**src/rtl/burst_cycle_sequencer_if.sv**
```systemverilog
// Handshake/status bundle between the burst control registers and the burst cycle sequencer.
// The control side drives enable, trigger, carrier wrap and the burst programming;
// the sequencer returns the gate enable and burst status.
interface burst_cycle_sequencer_if #(
    parameter int CNT_W  = 20,
    parameter int HOLD_W = 16
);
    logic              Burst_EN;
    logic              Trig_In;
    logic              Cycle_Wrap;
    logic [CNT_W-1:0]  Cycle_Count;
    logic [HOLD_W-1:0] Holdoff_Value;
    logic              Gate_Out;
    logic              Busy;
    logic [CNT_W-1:0]  Count_Out;
    logic              Done_Pulse;
    logic              Missed_Trig;

    modport master (
        output Burst_EN,
        output Trig_In,
        output Cycle_Wrap,
        output Cycle_Count,
        output Holdoff_Value,
        input  Gate_Out,
        input  Busy,
        input  Count_Out,
        input  Done_Pulse,
        input  Missed_Trig
    );

    modport slave (
        input  Burst_EN,
        input  Trig_In,
        input  Cycle_Wrap,
        input  Cycle_Count,
        input  Holdoff_Value,
        output Gate_Out,
        output Busy,
        output Count_Out,
        output Done_Pulse,
        output Missed_Trig
    );
endinterface

```
**src/rtl/burst_cycle_sequencer.sv**
```systemverilog
// Burst cycle sequencer: after a synchronised trigger edge, gates the waveform output for
// N carrier cycles (counted on DDS wrap pulses), then waits a programmable holdoff before
// accepting the next trigger. N = 0 gates until burst mode is disabled.
// All outputs are registered; SYNC_STAGES must be at least 2.
module burst_cycle_sequencer #(
    parameter int CNT_W       = 20,
    parameter int HOLD_W      = 16,
    parameter int SYNC_STAGES = 2
) (
    input  logic                   Clock,
    input  logic                   Reset,
    burst_cycle_sequencer_if.slave bus
);

    typedef enum logic [1:0] {
        S_IDLE    = 2'd0,
        S_ARMED   = 2'd1,
        S_RUN     = 2'd2,
        S_HOLDOFF = 2'd3
    } state_t;

    state_t                 state_q, state_d;

    // Trigger synchroniser (bit 0 is the newest sample) and edge-detect history
    logic [SYNC_STAGES-1:0] sync_q, sync_d;
    logic                   trig_prev_q, trig_prev_d;
    logic                   trig_rise;

    // Burst bookkeeping
    logic [CNT_W-1:0]       count_q, count_d;
    logic [CNT_W-1:0]       n_lat_q, n_lat_d;
    logic [HOLD_W-1:0]      hold_q, hold_d;
    logic                   burst_last;

    // Registered outputs
    logic                   gate_q, gate_d;
    logic                   busy_q, busy_d;
    logic                   done_q, done_d;
    logic                   missed_q, missed_d;

    // A state in which a new trigger cannot be accepted
    function automatic logic is_busy(input state_t s);
        return (s == S_RUN) || (s == S_HOLDOFF);
    endfunction

    // Shift the asynchronous trigger through the synchroniser and remember the last synced level
    always_comb begin
        sync_d      = {sync_q[SYNC_STAGES-2:0], bus.Trig_In};
        trig_prev_d = sync_q[SYNC_STAGES-1];
    end

    // Rising edge of the synchronised trigger; both operands come straight from flops
    assign trig_rise = sync_q[SYNC_STAGES-1] & ~trig_prev_q;

    // This wrap completes the burst (never true for an infinite burst, N_lat = 0)
    assign burst_last = bus.Cycle_Wrap && (n_lat_q != '0) &&
                        (count_q == n_lat_q - CNT_W'(1));

    // Next-state decode; dropping Burst_EN aborts from any state
    always_comb begin
        state_d = state_q;
        if (!bus.Burst_EN) begin
            state_d = S_IDLE;
        end else begin
            case (state_q)
                S_IDLE:    state_d = S_ARMED;
                S_ARMED:   if (trig_rise) state_d = S_RUN;
                S_RUN:     if (burst_last) state_d = S_HOLDOFF;
                S_HOLDOFF: if (hold_q == '0) state_d = S_ARMED;
                default:   state_d = S_IDLE;
            endcase
        end
    end

    // Output and counter updates for the coming state; an abort leaves Count_Out untouched
    always_comb begin
        count_d  = count_q;
        n_lat_d  = n_lat_q;
        hold_d   = hold_q;
        done_d   = 1'b0;
        missed_d = 1'b0;
        gate_d   = (state_d == S_RUN);
        busy_d   = is_busy(state_d);

        if (bus.Burst_EN) begin
            case (state_q)
                S_ARMED: begin
                    // A wrap landing on the trigger clock belongs to the previous
                    // carrier cycle, so the count starts from zero here.
                    if (trig_rise) begin
                        n_lat_d = bus.Cycle_Count;
                        count_d = '0;
                    end
                end
                S_RUN: begin
                    missed_d = trig_rise;
                    if (bus.Cycle_Wrap) begin
                        // Free-running wrap for N_lat = 0; otherwise stops at N_lat
                        count_d = count_q + CNT_W'(1);
                        if (burst_last) begin
                            done_d = 1'b1;
                            hold_d = bus.Holdoff_Value;
                        end
                    end
                end
                S_HOLDOFF: begin
                    missed_d = trig_rise;
                    if (hold_q != '0) begin
                        hold_d = hold_q - HOLD_W'(1);
                    end
                end
                default: begin
                    // IDLE ignores triggers silently
                end
            endcase
        end
    end

    // Control flops: state, synchroniser and every output, cleared by reset
    always_ff @(posedge Clock) begin
        if (!Reset) begin
            state_q     <= S_IDLE;
            sync_q      <= '0;
            trig_prev_q <= 1'b0;
            count_q     <= '0;
            gate_q      <= 1'b0;
            busy_q      <= 1'b0;
            done_q      <= 1'b0;
            missed_q    <= 1'b0;
        end else begin
            state_q     <= state_d;
            sync_q      <= sync_d;
            trig_prev_q <= trig_prev_d;
            count_q     <= count_d;
            gate_q      <= gate_d;
            busy_q      <= busy_d;
            done_q      <= done_d;
            missed_q    <= missed_d;
        end
    end

    // Latched burst length and holdoff counter: always loaded before being read
    always_ff @(posedge Clock) begin
        n_lat_q <= n_lat_d;
        hold_q  <= hold_d;
    end

    assign bus.Gate_Out    = gate_q;
    assign bus.Busy        = busy_q;
    assign bus.Count_Out   = count_q;
    assign bus.Done_Pulse  = done_q;
    assign bus.Missed_Trig = missed_q;

endmodule

```
**src/flat_wrapper.sv**
```systemverilog
// flat-port wrapper written by rule: the top's interface ports become plain ports
module burst_cycle_sequencer_flat 
#(
    parameter int CNT_W       = 20,
    parameter int HOLD_W      = 16,
    parameter int SYNC_STAGES = 2
)
  (Clock, Reset, bus_Burst_EN, bus_Trig_In, bus_Cycle_Wrap, bus_Cycle_Count, bus_Holdoff_Value, bus_Gate_Out, bus_Busy, bus_Count_Out, bus_Done_Pulse, bus_Missed_Trig);
  burst_cycle_sequencer_if #(.CNT_W(CNT_W), .HOLD_W(HOLD_W)) bus_i ();
  input  logic Clock;
  input  logic Reset;
  input wire logic [$bits(bus_i.Burst_EN)-1:0] bus_Burst_EN;
  input wire logic [$bits(bus_i.Trig_In)-1:0] bus_Trig_In;
  input wire logic [$bits(bus_i.Cycle_Wrap)-1:0] bus_Cycle_Wrap;
  input wire logic [$bits(bus_i.Cycle_Count)-1:0] bus_Cycle_Count;
  input wire logic [$bits(bus_i.Holdoff_Value)-1:0] bus_Holdoff_Value;
  output wire logic [$bits(bus_i.Gate_Out)-1:0] bus_Gate_Out;
  output wire logic [$bits(bus_i.Busy)-1:0] bus_Busy;
  output wire logic [$bits(bus_i.Count_Out)-1:0] bus_Count_Out;
  output wire logic [$bits(bus_i.Done_Pulse)-1:0] bus_Done_Pulse;
  output wire logic [$bits(bus_i.Missed_Trig)-1:0] bus_Missed_Trig;
  assign bus_i.Burst_EN = bus_Burst_EN;
  assign bus_i.Trig_In = bus_Trig_In;
  assign bus_i.Cycle_Wrap = bus_Cycle_Wrap;
  assign bus_i.Cycle_Count = bus_Cycle_Count;
  assign bus_i.Holdoff_Value = bus_Holdoff_Value;
  assign bus_Gate_Out = bus_i.Gate_Out;
  assign bus_Busy = bus_i.Busy;
  assign bus_Count_Out = bus_i.Count_Out;
  assign bus_Done_Pulse = bus_i.Done_Pulse;
  assign bus_Missed_Trig = bus_i.Missed_Trig;
  burst_cycle_sequencer #(.CNT_W(CNT_W), .HOLD_W(HOLD_W), .SYNC_STAGES(SYNC_STAGES)) u_core (.Clock(Clock), .Reset(Reset), .bus(bus_i));
endmodule
```
**config.mk**
```make
export PLATFORM = ihp-sg13g2
export DESIGN_NAME = burst_cycle_sequencer_flat
export DESIGN_NICKNAME = d
export VERILOG_FILES = /design/src/rtl/burst_cycle_sequencer_if.sv /design/src/rtl/burst_cycle_sequencer.sv /design/src/flat_wrapper.sv
export SDC_FILE = /design/constraint.sdc
export NUM_CORES = 1
export LEC_CHECK = 0
export ABC_AREA = 1
export BUFFER_PORTS_ARGS = -buffer_cell sg13g2_buf_2
export CAP_MARGIN = 20
export CORE_AREA = 20 20 164 131
export CTS_BUF_LIST = sg13g2_buf_8
export DETAILED_ROUTE_END_ITERATION = 10
export DIE_AREA = 0 0 184 151
export HOLD_SLACK_MARGIN = 0.05
export PLACE_DENSITY = 0.76
export SETUP_SLACK_MARGIN = 0.3
export SLEW_MARGIN = 40
export SYNTH_ARGS = -nofsm -noshare
export SYNTH_HDL_FRONTEND = slang
export SYNTH_SLANG_ARGS = --single-unit
```
**constraint.sdc**
```tcl
create_clock -name Clock -period 2.3 [get_ports Clock]
set_input_delay 0.345 -clock Clock [delete_from_list [all_inputs] [get_ports Clock]]
set_output_delay 0.345 -clock Clock [all_outputs]
set_load 0.05 [all_outputs]
```
Word level (Yosys, flattened, before mapping)
Index checks and enable logic that the tools add are counted.
{"block": "classes", "add_sub_neg": 3, "n_mux": 13, "bitwise": 2, "eq_ne": 10, "n_reduce_logical": 15}
{"operator": "$mux 16", "count": 3}
{"operator": "$mux 20", "count": 2}
{"operator": "$pmux 20 s2", "count": 1}
{"operator": "$pmux 16 s2", "count": 1}
{"operator": "$add 20x1->20 const B", "count": 1}
{"operator": "$eq 20x20->1", "count": 1}
{"operator": "$reduce_bool 20->1", "count": 1}
{"operator": "$sub 20x1->20 const B", "count": 1}
{"operator": "$logic_not 16->1", "count": 1}
{"operator": "$reduce_bool 16->1", "count": 1}
{"operator": "$sub 16x1->16 const B", "count": 1}
{"operator": "$eq 2x2->1 const B", "count": 4}
{"operator": "$mux 2", "count": 4}
{"operator": "$pmux 2 s4", "count": 1}
{"operator": "$reduce_and 4->1", "count": 2}
{"operator": "$ne 2x1->1 const B", "count": 3}
{"operator": "$reduce_and 3->1", "count": 2}
{"operator": "$reduce_and 5->1", "count": 1}
{"operator": "$reduce_bool 2->1", "count": 2}
{"operator": "$eq 2x1->1 const B", "count": 1}
{"operator": "$logic_and 1x1->1", "count": 2}
{"operator": "$logic_not 2->1", "count": 1}
{"operator": "$ne 2x2->1 const B", "count": 1}
{"operator": "$reduce_or 2->1", "count": 1}
{"operator": "4 further kinds", "count": 4}
{"block": "totals", "register_bits": 65, "inputBits": 41}

Depth between registers and ports, before layout
Gate-level depths: netlist of run 1.
{"block": "depth", "ltp_word": 8, "ltp_mapped": 24}

Worst setup path after synthesis of run 1
No wires, ideal clock.
{"block": "synth_timing", "path_kind": "register to register", "from": "reg u_core.n_lat_q[1]", "to": "reg u_core.hold_q[10]", "synth_period_minus_slack_ns": 2.108, "arrival_ns": 1.990, "path_buffers": 2, "setup_time_ns": 0.118, "path_slack_ns": 0.192, "path_stages_with_launch": 19, "required_ns": 2.182, "path_cell_list": "dfrbpq_1 > nor2_2 > nand4_1 > nor3_2 > nand4_1 > nor3_2 > nand4_1 > nor3_2 > nand3_1 > nand2_1 > nor2_1 > nor2_1 > nand3_1 > nand2_2 > buf_8 > nand2_2 > buf_8 > nand2_2 > nand2_2"}
{"block": "synth_between", "elab_chain_cells": 5, "elab_cells_between_ends": 7, "cone_classes": "add/sub: 1; eq/ne: 2; reduce/logical: 4"}
{"element": "start, declared", "line": "burst_cycle_sequencer.sv:31", "text": "logic [CNT_W-1:0] n_lat_q, n_lat_d;"}
{"element": "start signal, assigned", "line": "burst_cycle_sequencer.sv:144", "text": "n_lat_q <= n_lat_d;"}
{"element": "$sub 20x1->20 / $reduce_bool 20->1 (equally long branches)", "line": "burst_cycle_sequencer.sv:57, burst_cycle_sequencer.sv:56"}
{"element": "$eq 20x20->1 / $logic_and 1x1->1 (equally long branches)", "line": "burst_cycle_sequencer.sv:57, burst_cycle_sequencer.sv:56"}
{"element": "$logic_and 1x1->1 (*)", "line": "burst_cycle_sequencer.sv:56", "text": "assign burst_last = bus.Cycle_Wrap && (n_lat_q != '0) &&"}
{"element": "$ne 2x1->1 (no source line) (*)"}
{"element": "$reduce_and 5->1 (no source line) (*)"}
{"element": "end signal, assigned", "line": "burst_cycle_sequencer.sv:145", "text": "hold_q <= hold_d;"}
{"element": "end, declared", "line": "burst_cycle_sequencer.sv:32", "text": "logic [HOLD_W-1:0] hold_q, hold_d;"}
Every way passes the cells marked *; elsewhere a longest branch is shown, timed or not.
A chain may end at the register's enable or synchronous reset.

Final worst setup path of run 1
{"block": "layout_timing", "from": "reg u_core.n_lat_q[0]", "to": "reg u_core.hold_q[8]"}
Same word-level chain as after synthesis.

==> out/results.ini, run 1 <==
[worst_setup_path]
path_max_fanout=8
worst_path_max_delay_cell=dfrbpq_2
cp-endpoint=u_core.hold_q[8]
r2r_slack_ns=0.10
required_ns=2.40
rr_worst_depth=19
r2r_end=u_core.hold_q[8]
worstReg2RegStart=u_core.n_lat_q[0]
criticalPathCategory=reg -> reg
critPathBufInv=3
cp_common_cell=nand3_1
crit_family=simple AND/OR/NAND/NOR gates
worst-path-stages=19
startpoint=u_core.n_lat_q[0]
path_cells=nor2_2 -> nand4_1 -> nor3_2 -> nand3_1 -> buf_4 -> nor3_2 -> nand3_1 -> buf_4 -> nor3_2 -> nand3_1 -> nand3_1 -> nand2_1 -> nor3_2 -> nand3_1 -> nand2_2 -> nand2_2 -> buf_8 -> nand2_2 -> nand2_2
critPathCaptureType=register
cp.arrival_ns=2.30
critical_path.max_stage_delay_ns=0.19
crit_path_start_kind=register

[power]
power_density_nw_per_um2=335
p_leak_uw=0.427
seqPwrFrac_pct=58.3
p_comb_share_pct=12.0
intPower_uw=2400
pwr-share-clk_pct=29.7
p_switching_uw=613
total_power_uw=3020
max-vdd-ir-drop_v=0.00496
p_sw_share_pct=20.3

[grt]
gr-usage-all-layers_pct=6.58
gr-total-overflow=0
grt_max_degree=17
grt_pass1_vias=3546
grt_pass1_wl_mm=21.0
antenna_found_initial=0

[layout]
stdcell_area_um2=9020
fillers=862
final_cell_mix=nand2_1, inv_1, buf_2, tiehi, buf_1
nets=742
mostFrequentLayoutCell=nand2_1
drive_above_1_share_pct=24.8
syn_to_final_growth_pct=32.0
antenna_cells=0

[clock_network]
htree_levels=4
clkTransAtPathRegs_ns=0.03
cts_tree=built
cts-root-buf=buf_8
postCtsHoldBufs=0
clockBufferDepth=2
clk_latency_ns=0.22
cts_sinks=64
cts_buffers=17

[floorplan]
start_util_pct=45.0
io_pins=65
die_h_um=151
rows=28
taps=0
dieWidth_um=184
dieArea_um2=27800
core-area_um2=15200

[timing]
hold_viol_final=0
fmax_mhz=455
tns_ns=0
max-slew-margin-rel_pct=89.1
rsz0062_at_grt=yes
drv_fanout=1
hold-worst-slack_ns=0.259
fin_crit_sh_pct=95.6
finClkSkew_ns=0.00555
finalSetupViolations=0
slew_violations=0
post-route-min-period_ns=2.20
tightest_slew_ns=0.274

[route]
detail_route.wl_per_cell_um=19.4
drtIter0Drc=254
routed_wl_mm=13.9
via_per_inst=5.14
drt_pre_antenna_iters=4
vias=3671
drc_errors=0
ant_nets=0

[place]
place_hpwl_mm=10.3
place_congestion=0.503
dpl_cell_area_um2=7930
io_buffer_count=64

[synthesis]
synth_comb_area_leader=simple AND/OR/NAND/NOR gates
synth.area.mux_share_pct=1.33
synthDistinctLibCells=27
ys_seq_area_share_pct=45.9
synthCells=495
synth_flop_cell=dfrbpq_1
ys_warn_count=1
syn_area_um2=6830
ys_seq_elements=64
synth_compound_area_share_pct=9.03
synth-xor-area-share_pct=4.25
syn_area_per_cell_um2=13.8
synthSimpleGateAreaFrac_pct=31.5

[run_status]
status=finished, violations left
violations=fanout limit

[run]
maxCapViolations=0

[worst_hold_path]
hold_class=reg -> reg

-- Yosys cell counts, types with 2 or more instances --
cell | number | area [um2]
dfrbpq_1 | 64 | 3140
mux2_1 | 5 | 90.7
buf_1 | 10 | 72.6
buf_8 | 2 | 47.2
nor2_2 | 4 | 43.5
inv_1 | 74 | 403
nand4_1 | 4 | 43.5
nand2_2 | 25 | 272
xnor2_1 | 20 | 290
nor2_1 | 52 | 377
nand3_1 | 33 | 299
a221oi_1 | 8 | 116
nor3_2 | 6 | 98.0
a21oi_1 | 19 | 172
nand2_1 | 105 | 762
a21o_1 | 3 | 38.1
a22oi_1 | 5 | 54.2
nor4_1 | 3 | 32.7
o21ai_1 | 26 | 236
nor3_1 | 16 | 145
nand2b_1 | 5 | 45.4
-- per-layer routing --
metal | global-route usage (%) | routed length, um
Metal5 | 0 | 0
Metal3 | 9.81 | 5570
Metal4 | 0.0673 | 419
Metal2 | 17.5 | 7870
-- sequential cells by signal, summed over array words and instances (netlist names) --
name	count
u_core.bus.Count_Out	20
u_core.n_lat_q	20
u_core.hold_q	16
u_core.state_q	2
u_core.sync_q	2
u_core.bus.Done_Pulse	1
u_core.bus.Gate_Out	1
u_core.bus.Missed_Trig	1
u_core.trig_prev_q	1
-- stage by stage --
stage	setup slack (ns)	std cells	util [%]
6_report	0.100	714	59.4
3_5_place_dp	-0.0993	632	52.2
3_3_place_gp	0.0840	632	52.2
2_1_floorplan	0.203	558	-
4_1_cts	0.134	680	57.2
5_1_grt	-0.109	714	59.4
-- repair_timing --
action | CTS | global route
setup buffers | 16 | 34
setup endpoints to repair | 21 | 25
pin swaps | 12 | 19
resized for setup | 37 | 17
-- worst min-delay path, stage by stage (launching register included) --
cell and delay (ns):
dfrbpq_1 0.17, nand2_1 0.04, inv_1 0.02
-- worst min path at each step --
stage               cells after the start                from  slack [ns]                     end
global placement                        2    u_core.sync_q[0]        0.25        u_core.sync_q[1]
floorplan                               1  u_core.trig_prev_q        0.24  u_core.bus.Missed_Trig
CTS                                     2    u_core.sync_q[0]        0.26        u_core.sync_q[1]
detailed placement                      2    u_core.sync_q[0]        0.25        u_core.sync_q[1]
finish                                  2    u_core.sync_q[0]        0.26        u_core.sync_q[1]
global route                            3         bus_Trig_In        0.26        u_core.sync_q[0]
-- cell type report --
cell class / instances / area (um2) / share of cell area, %
Multi-Input combinational cell: 342 / 3310 / 36.7
Clock buffer: 17 / 401 / 4.45
Tie cell: 64 / 464 / 5.15
Sequential cell: 64 / 3150 / 35.0
Timing Repair Buffer: 137 / 1190 / 13.2
Inverter: 75 / 423 / 4.69
Clock inverter: 15 / 81.6 / 0.906
-- power by group through the flow --
stage / Clock (uW) / Combinational [uW] / Sequential, uW
detailed placement: 0 / 308 / 1760
CTS: 919 / 331 / 1760
floorplan: 0 / 244 / 1740
finish: 897 / 361 / 1760
global placement: 0 / 297 / 1760
global route: 965 / 404 / 1770
-- kinds of logic (layout without fill, tap and decap cells) --
| family | count (synthesis) | in the layout |
|---|---|---|
| AO/OA/AOI/OAI | 61 | 61 |
| XOR/XNOR | 20 | 20 |
| buffers and inverters | 88 | 244 |
| flip-flops | 64 | 64 |
| multiplexers | 5 | 5 |
| other | 1 | 64 |
| AND/OR/NAND/NOR | 256 | 256 |
No activity file was read; power rests on OpenSTA's default activity.
==> run 2, diff against run 1 <==
Settings changed: CORE_AREA 20 20 164 131 to 20 20 219 163, DIE_AREA 0 0 184 151 to 0 0 239 183, PLACE_DENSITY 0.76 to 0.51.
Clock period 2.3 ns to 2.8 ns, I/O delays scaled along.
==> out/results.ini, run 2 (synthesis gave the netlist of run 1 again) <==
[run_status]
status=finished, violations left
violations=fanout limit

[layout]
fillers=1907  ; +120%
nets=698  ; -5.9%
fin_cells=655  ; -8.3%
syn_to_final_growth_pct=23.0
antenna_cells=0  ; unchanged
drive_above_1_share_pct=20.2  ; -4.6 points
final_cell_mix=nand2_1, inv_1, buf_2, dfrbpq_1, tiehi
mostFrequentLayoutCell=nand2_1

[grt]
antenna_found_initial=0  ; unchanged
gr-usage-all-layers_pct=4.42  ; -2.2 points
grt_max_degree=17  ; unchanged
grt_pass1_vias=3497  ; -1.4%
grt_pass1_wl_mm=22.1  ; +5.4%
gr-total-overflow=0  ; unchanged

[timing]
fmax_mhz=437  ; -3.9%
max-slew-margin-rel_pct=89.3  ; +0.18 points
hold_viol_final=0  ; unchanged
post-route-min-period_ns=2.29  ; +0.0904 ns
drv_fanout=1  ; unchanged
tns_ns=0  ; unchanged
tightest_slew_ns=0.269  ; -0.00449 ns
finClkSkew_ns=0.00508  ; -0.000466 ns
slew_violations=0  ; unchanged
fin_crit_sh_pct=81.8  ; -14 points
rsz0062_at_grt=yes
finalSetupViolations=0  ; unchanged

[route]
vias=3379  ; -8.0%
drtIter0Drc=100  ; -61%
routed_wl_mm=13.8  ; -0.29%
ant_nets=0  ; unchanged
via_per_inst=5.16  ; +0.34%
drt_pre_antenna_iters=4  ; unchanged
drc_errors=0  ; unchanged
detail_route.wl_per_cell_um=21.1  ; +8.7%

[floorplan]
io_pins=65  ; unchanged
taps=0  ; unchanged
dieArea_um2=43700  ; +57%
core-area_um2=27800  ; +83%
dieWidth_um=239  ; +30%
start_util_pct=24.6  ; -20 points
rows=37  ; +32%
die_h_um=183  ; +21%

[power]
seqPwrFrac_pct=60.1  ; +1.8 points
p_leak_uw=1.24  ; +190%
pwr-share-clk_pct=29.2  ; -0.5 points
p_sw_share_pct=19.0  ; -1.3 points
max-vdd-ir-drop_v=0.00310  ; -37%
p_switching_uw=455  ; -26%
power_density_nw_per_um2=285  ; -15%
intPower_uw=1930  ; -19%
p_comb_share_pct=10.7  ; -1.3 points

[place]
place_hpwl_mm=11.2  ; +8.9%
io_buffer_count=64  ; unchanged
placed_cells=628  ; -0.63%
place_congestion=0.487  ; -3.1%

[worst_hold_path]
hold_class=reg -> reg

[clock_network]
htree_levels=4  ; unchanged
cts-root-buf=buf_8
clkTransAtPathRegs_ns=0.03  ; about the same
clk_latency_ns=0.23  ; about the same
postCtsHoldBufs=0  ; unchanged
cts_tree=built
clockBufferDepth=2  ; unchanged
cts_buffers=17  ; unchanged
cts_sinks=64  ; unchanged

[worst_setup_path]
crit_path_start_kind=register
cp.arrival_ns=2.40  ; +0.10 ns
required_ns=2.91  ; +0.51 ns
critPathCaptureType=register
worst_path_max_delay_cell=dfrbpq_1
path_cells=nor2_2 -> nand4_1 -> buf_2 -> nor3_2 -> nand3_1 -> buf_4 -> nor2_1 -> nand3_1 -> nor2_1 -> nand4_1 -> nand2_1 -> nand2_1 -> nand2_1 -> nand2_1 -> nor3_1 -> nand3_1 -> nand2_2 -> nand2_2 -> buf_2 -> nand2_1 -> nand2_1
criticalPathCategory=reg -> reg
cp_common_cell=nand2_1
critical_path.max_stage_delay_ns=0.21  ; +0.02 ns
path_max_fanout=8  ; unchanged

[run]
maxCapViolations=0  ; unchanged

run 2: changes by cell type in the layout (fill, tap and decap cells not counted), sizes merged:
cell / change
buf: -44
inv: -15
run 2: routing by layer:
| layer | track usage, % | wire length [um] | vias up |
|---|---|---|---|
| Metal5 | 0 | 0 | - |
| Metal4 | 0 | 131 | 0 |
| Metal3 | 7.23 | 6090 | 36 |
| Metal2 | 10.8 | 7600 | 1454 |
| Metal1 | - | - | 1889 |
run 2: worst max-delay path: cells and delay by family, from the launching register on:
kind	cells	cell delay, ns
simple gates	18	1.62
buf+inv	3	0.35
flops	1	0.21
run 2: final timing paths:
path,startpoint,to,slack [ns],cells past startpoint
worst max-delay path,u_core.n_lat_q[1],u_core.hold_q[1],0.51,21
worst min-delay path,u_core.sync_q[0],u_core.sync_q[1],0.25,2
worst max register to register,u_core.n_lat_q[1],u_core.hold_q[1],0.51,21
worst min register to register,u_core.sync_q[0],u_core.sync_q[1],0.25,2
run 2: metrics by stage:
| stage | utilization [%] | setup WS, ns | total power (uW) | instance area (um2) | hold slack, ns |
|---|---|---|---|---|---|
| after floorplan | - | 0.692 | 1630 | 7290 | 0.238 |
| after global placement | 28.3 | 0.300 | 1690 | 7880 | 0.244 |
| after detailed placement | 28.3 | 0.249 | 1700 | 7880 | 0.243 |
| after CTS | 29.9 | 0.319 | 2420 | 8310 | 0.253 |
| after global routing | 30.2 | 0.242 | 2510 | 8400 | 0.266 |
| final | 30.2 | 0.510 | 2390 | 8400 | 0.251 |
run 2: repair_timing:
action                     in CTS  in global routing
setup endpoints to repair      18                 18
hold endpoints to repair        0                  0
resized for setup               3                 10
setup buffers                   3                  7
pin swaps                       2                  3
run 2: final cells by class:
type	count	area (um2)	area share, %
inverters	75	410	4.88
flip-flops and latches	64	3140	37.3
clock buffers	17	401	4.77
repair buffers	93	826	9.83
tie cells	64	464	5.53
multi-input cells	342	3170	37.7
run 2: power groups by stage:
stage          clock network (uW)  logic, uW  registers, uW
6_report                      697        256           1440
3_5_place_dp                    0        253           1450
2_1_floorplan                   0        200           1430
3_3_place_gp                    0        248           1440
4_1_cts                       722        255           1440
5_1_grt                       764        297           1450
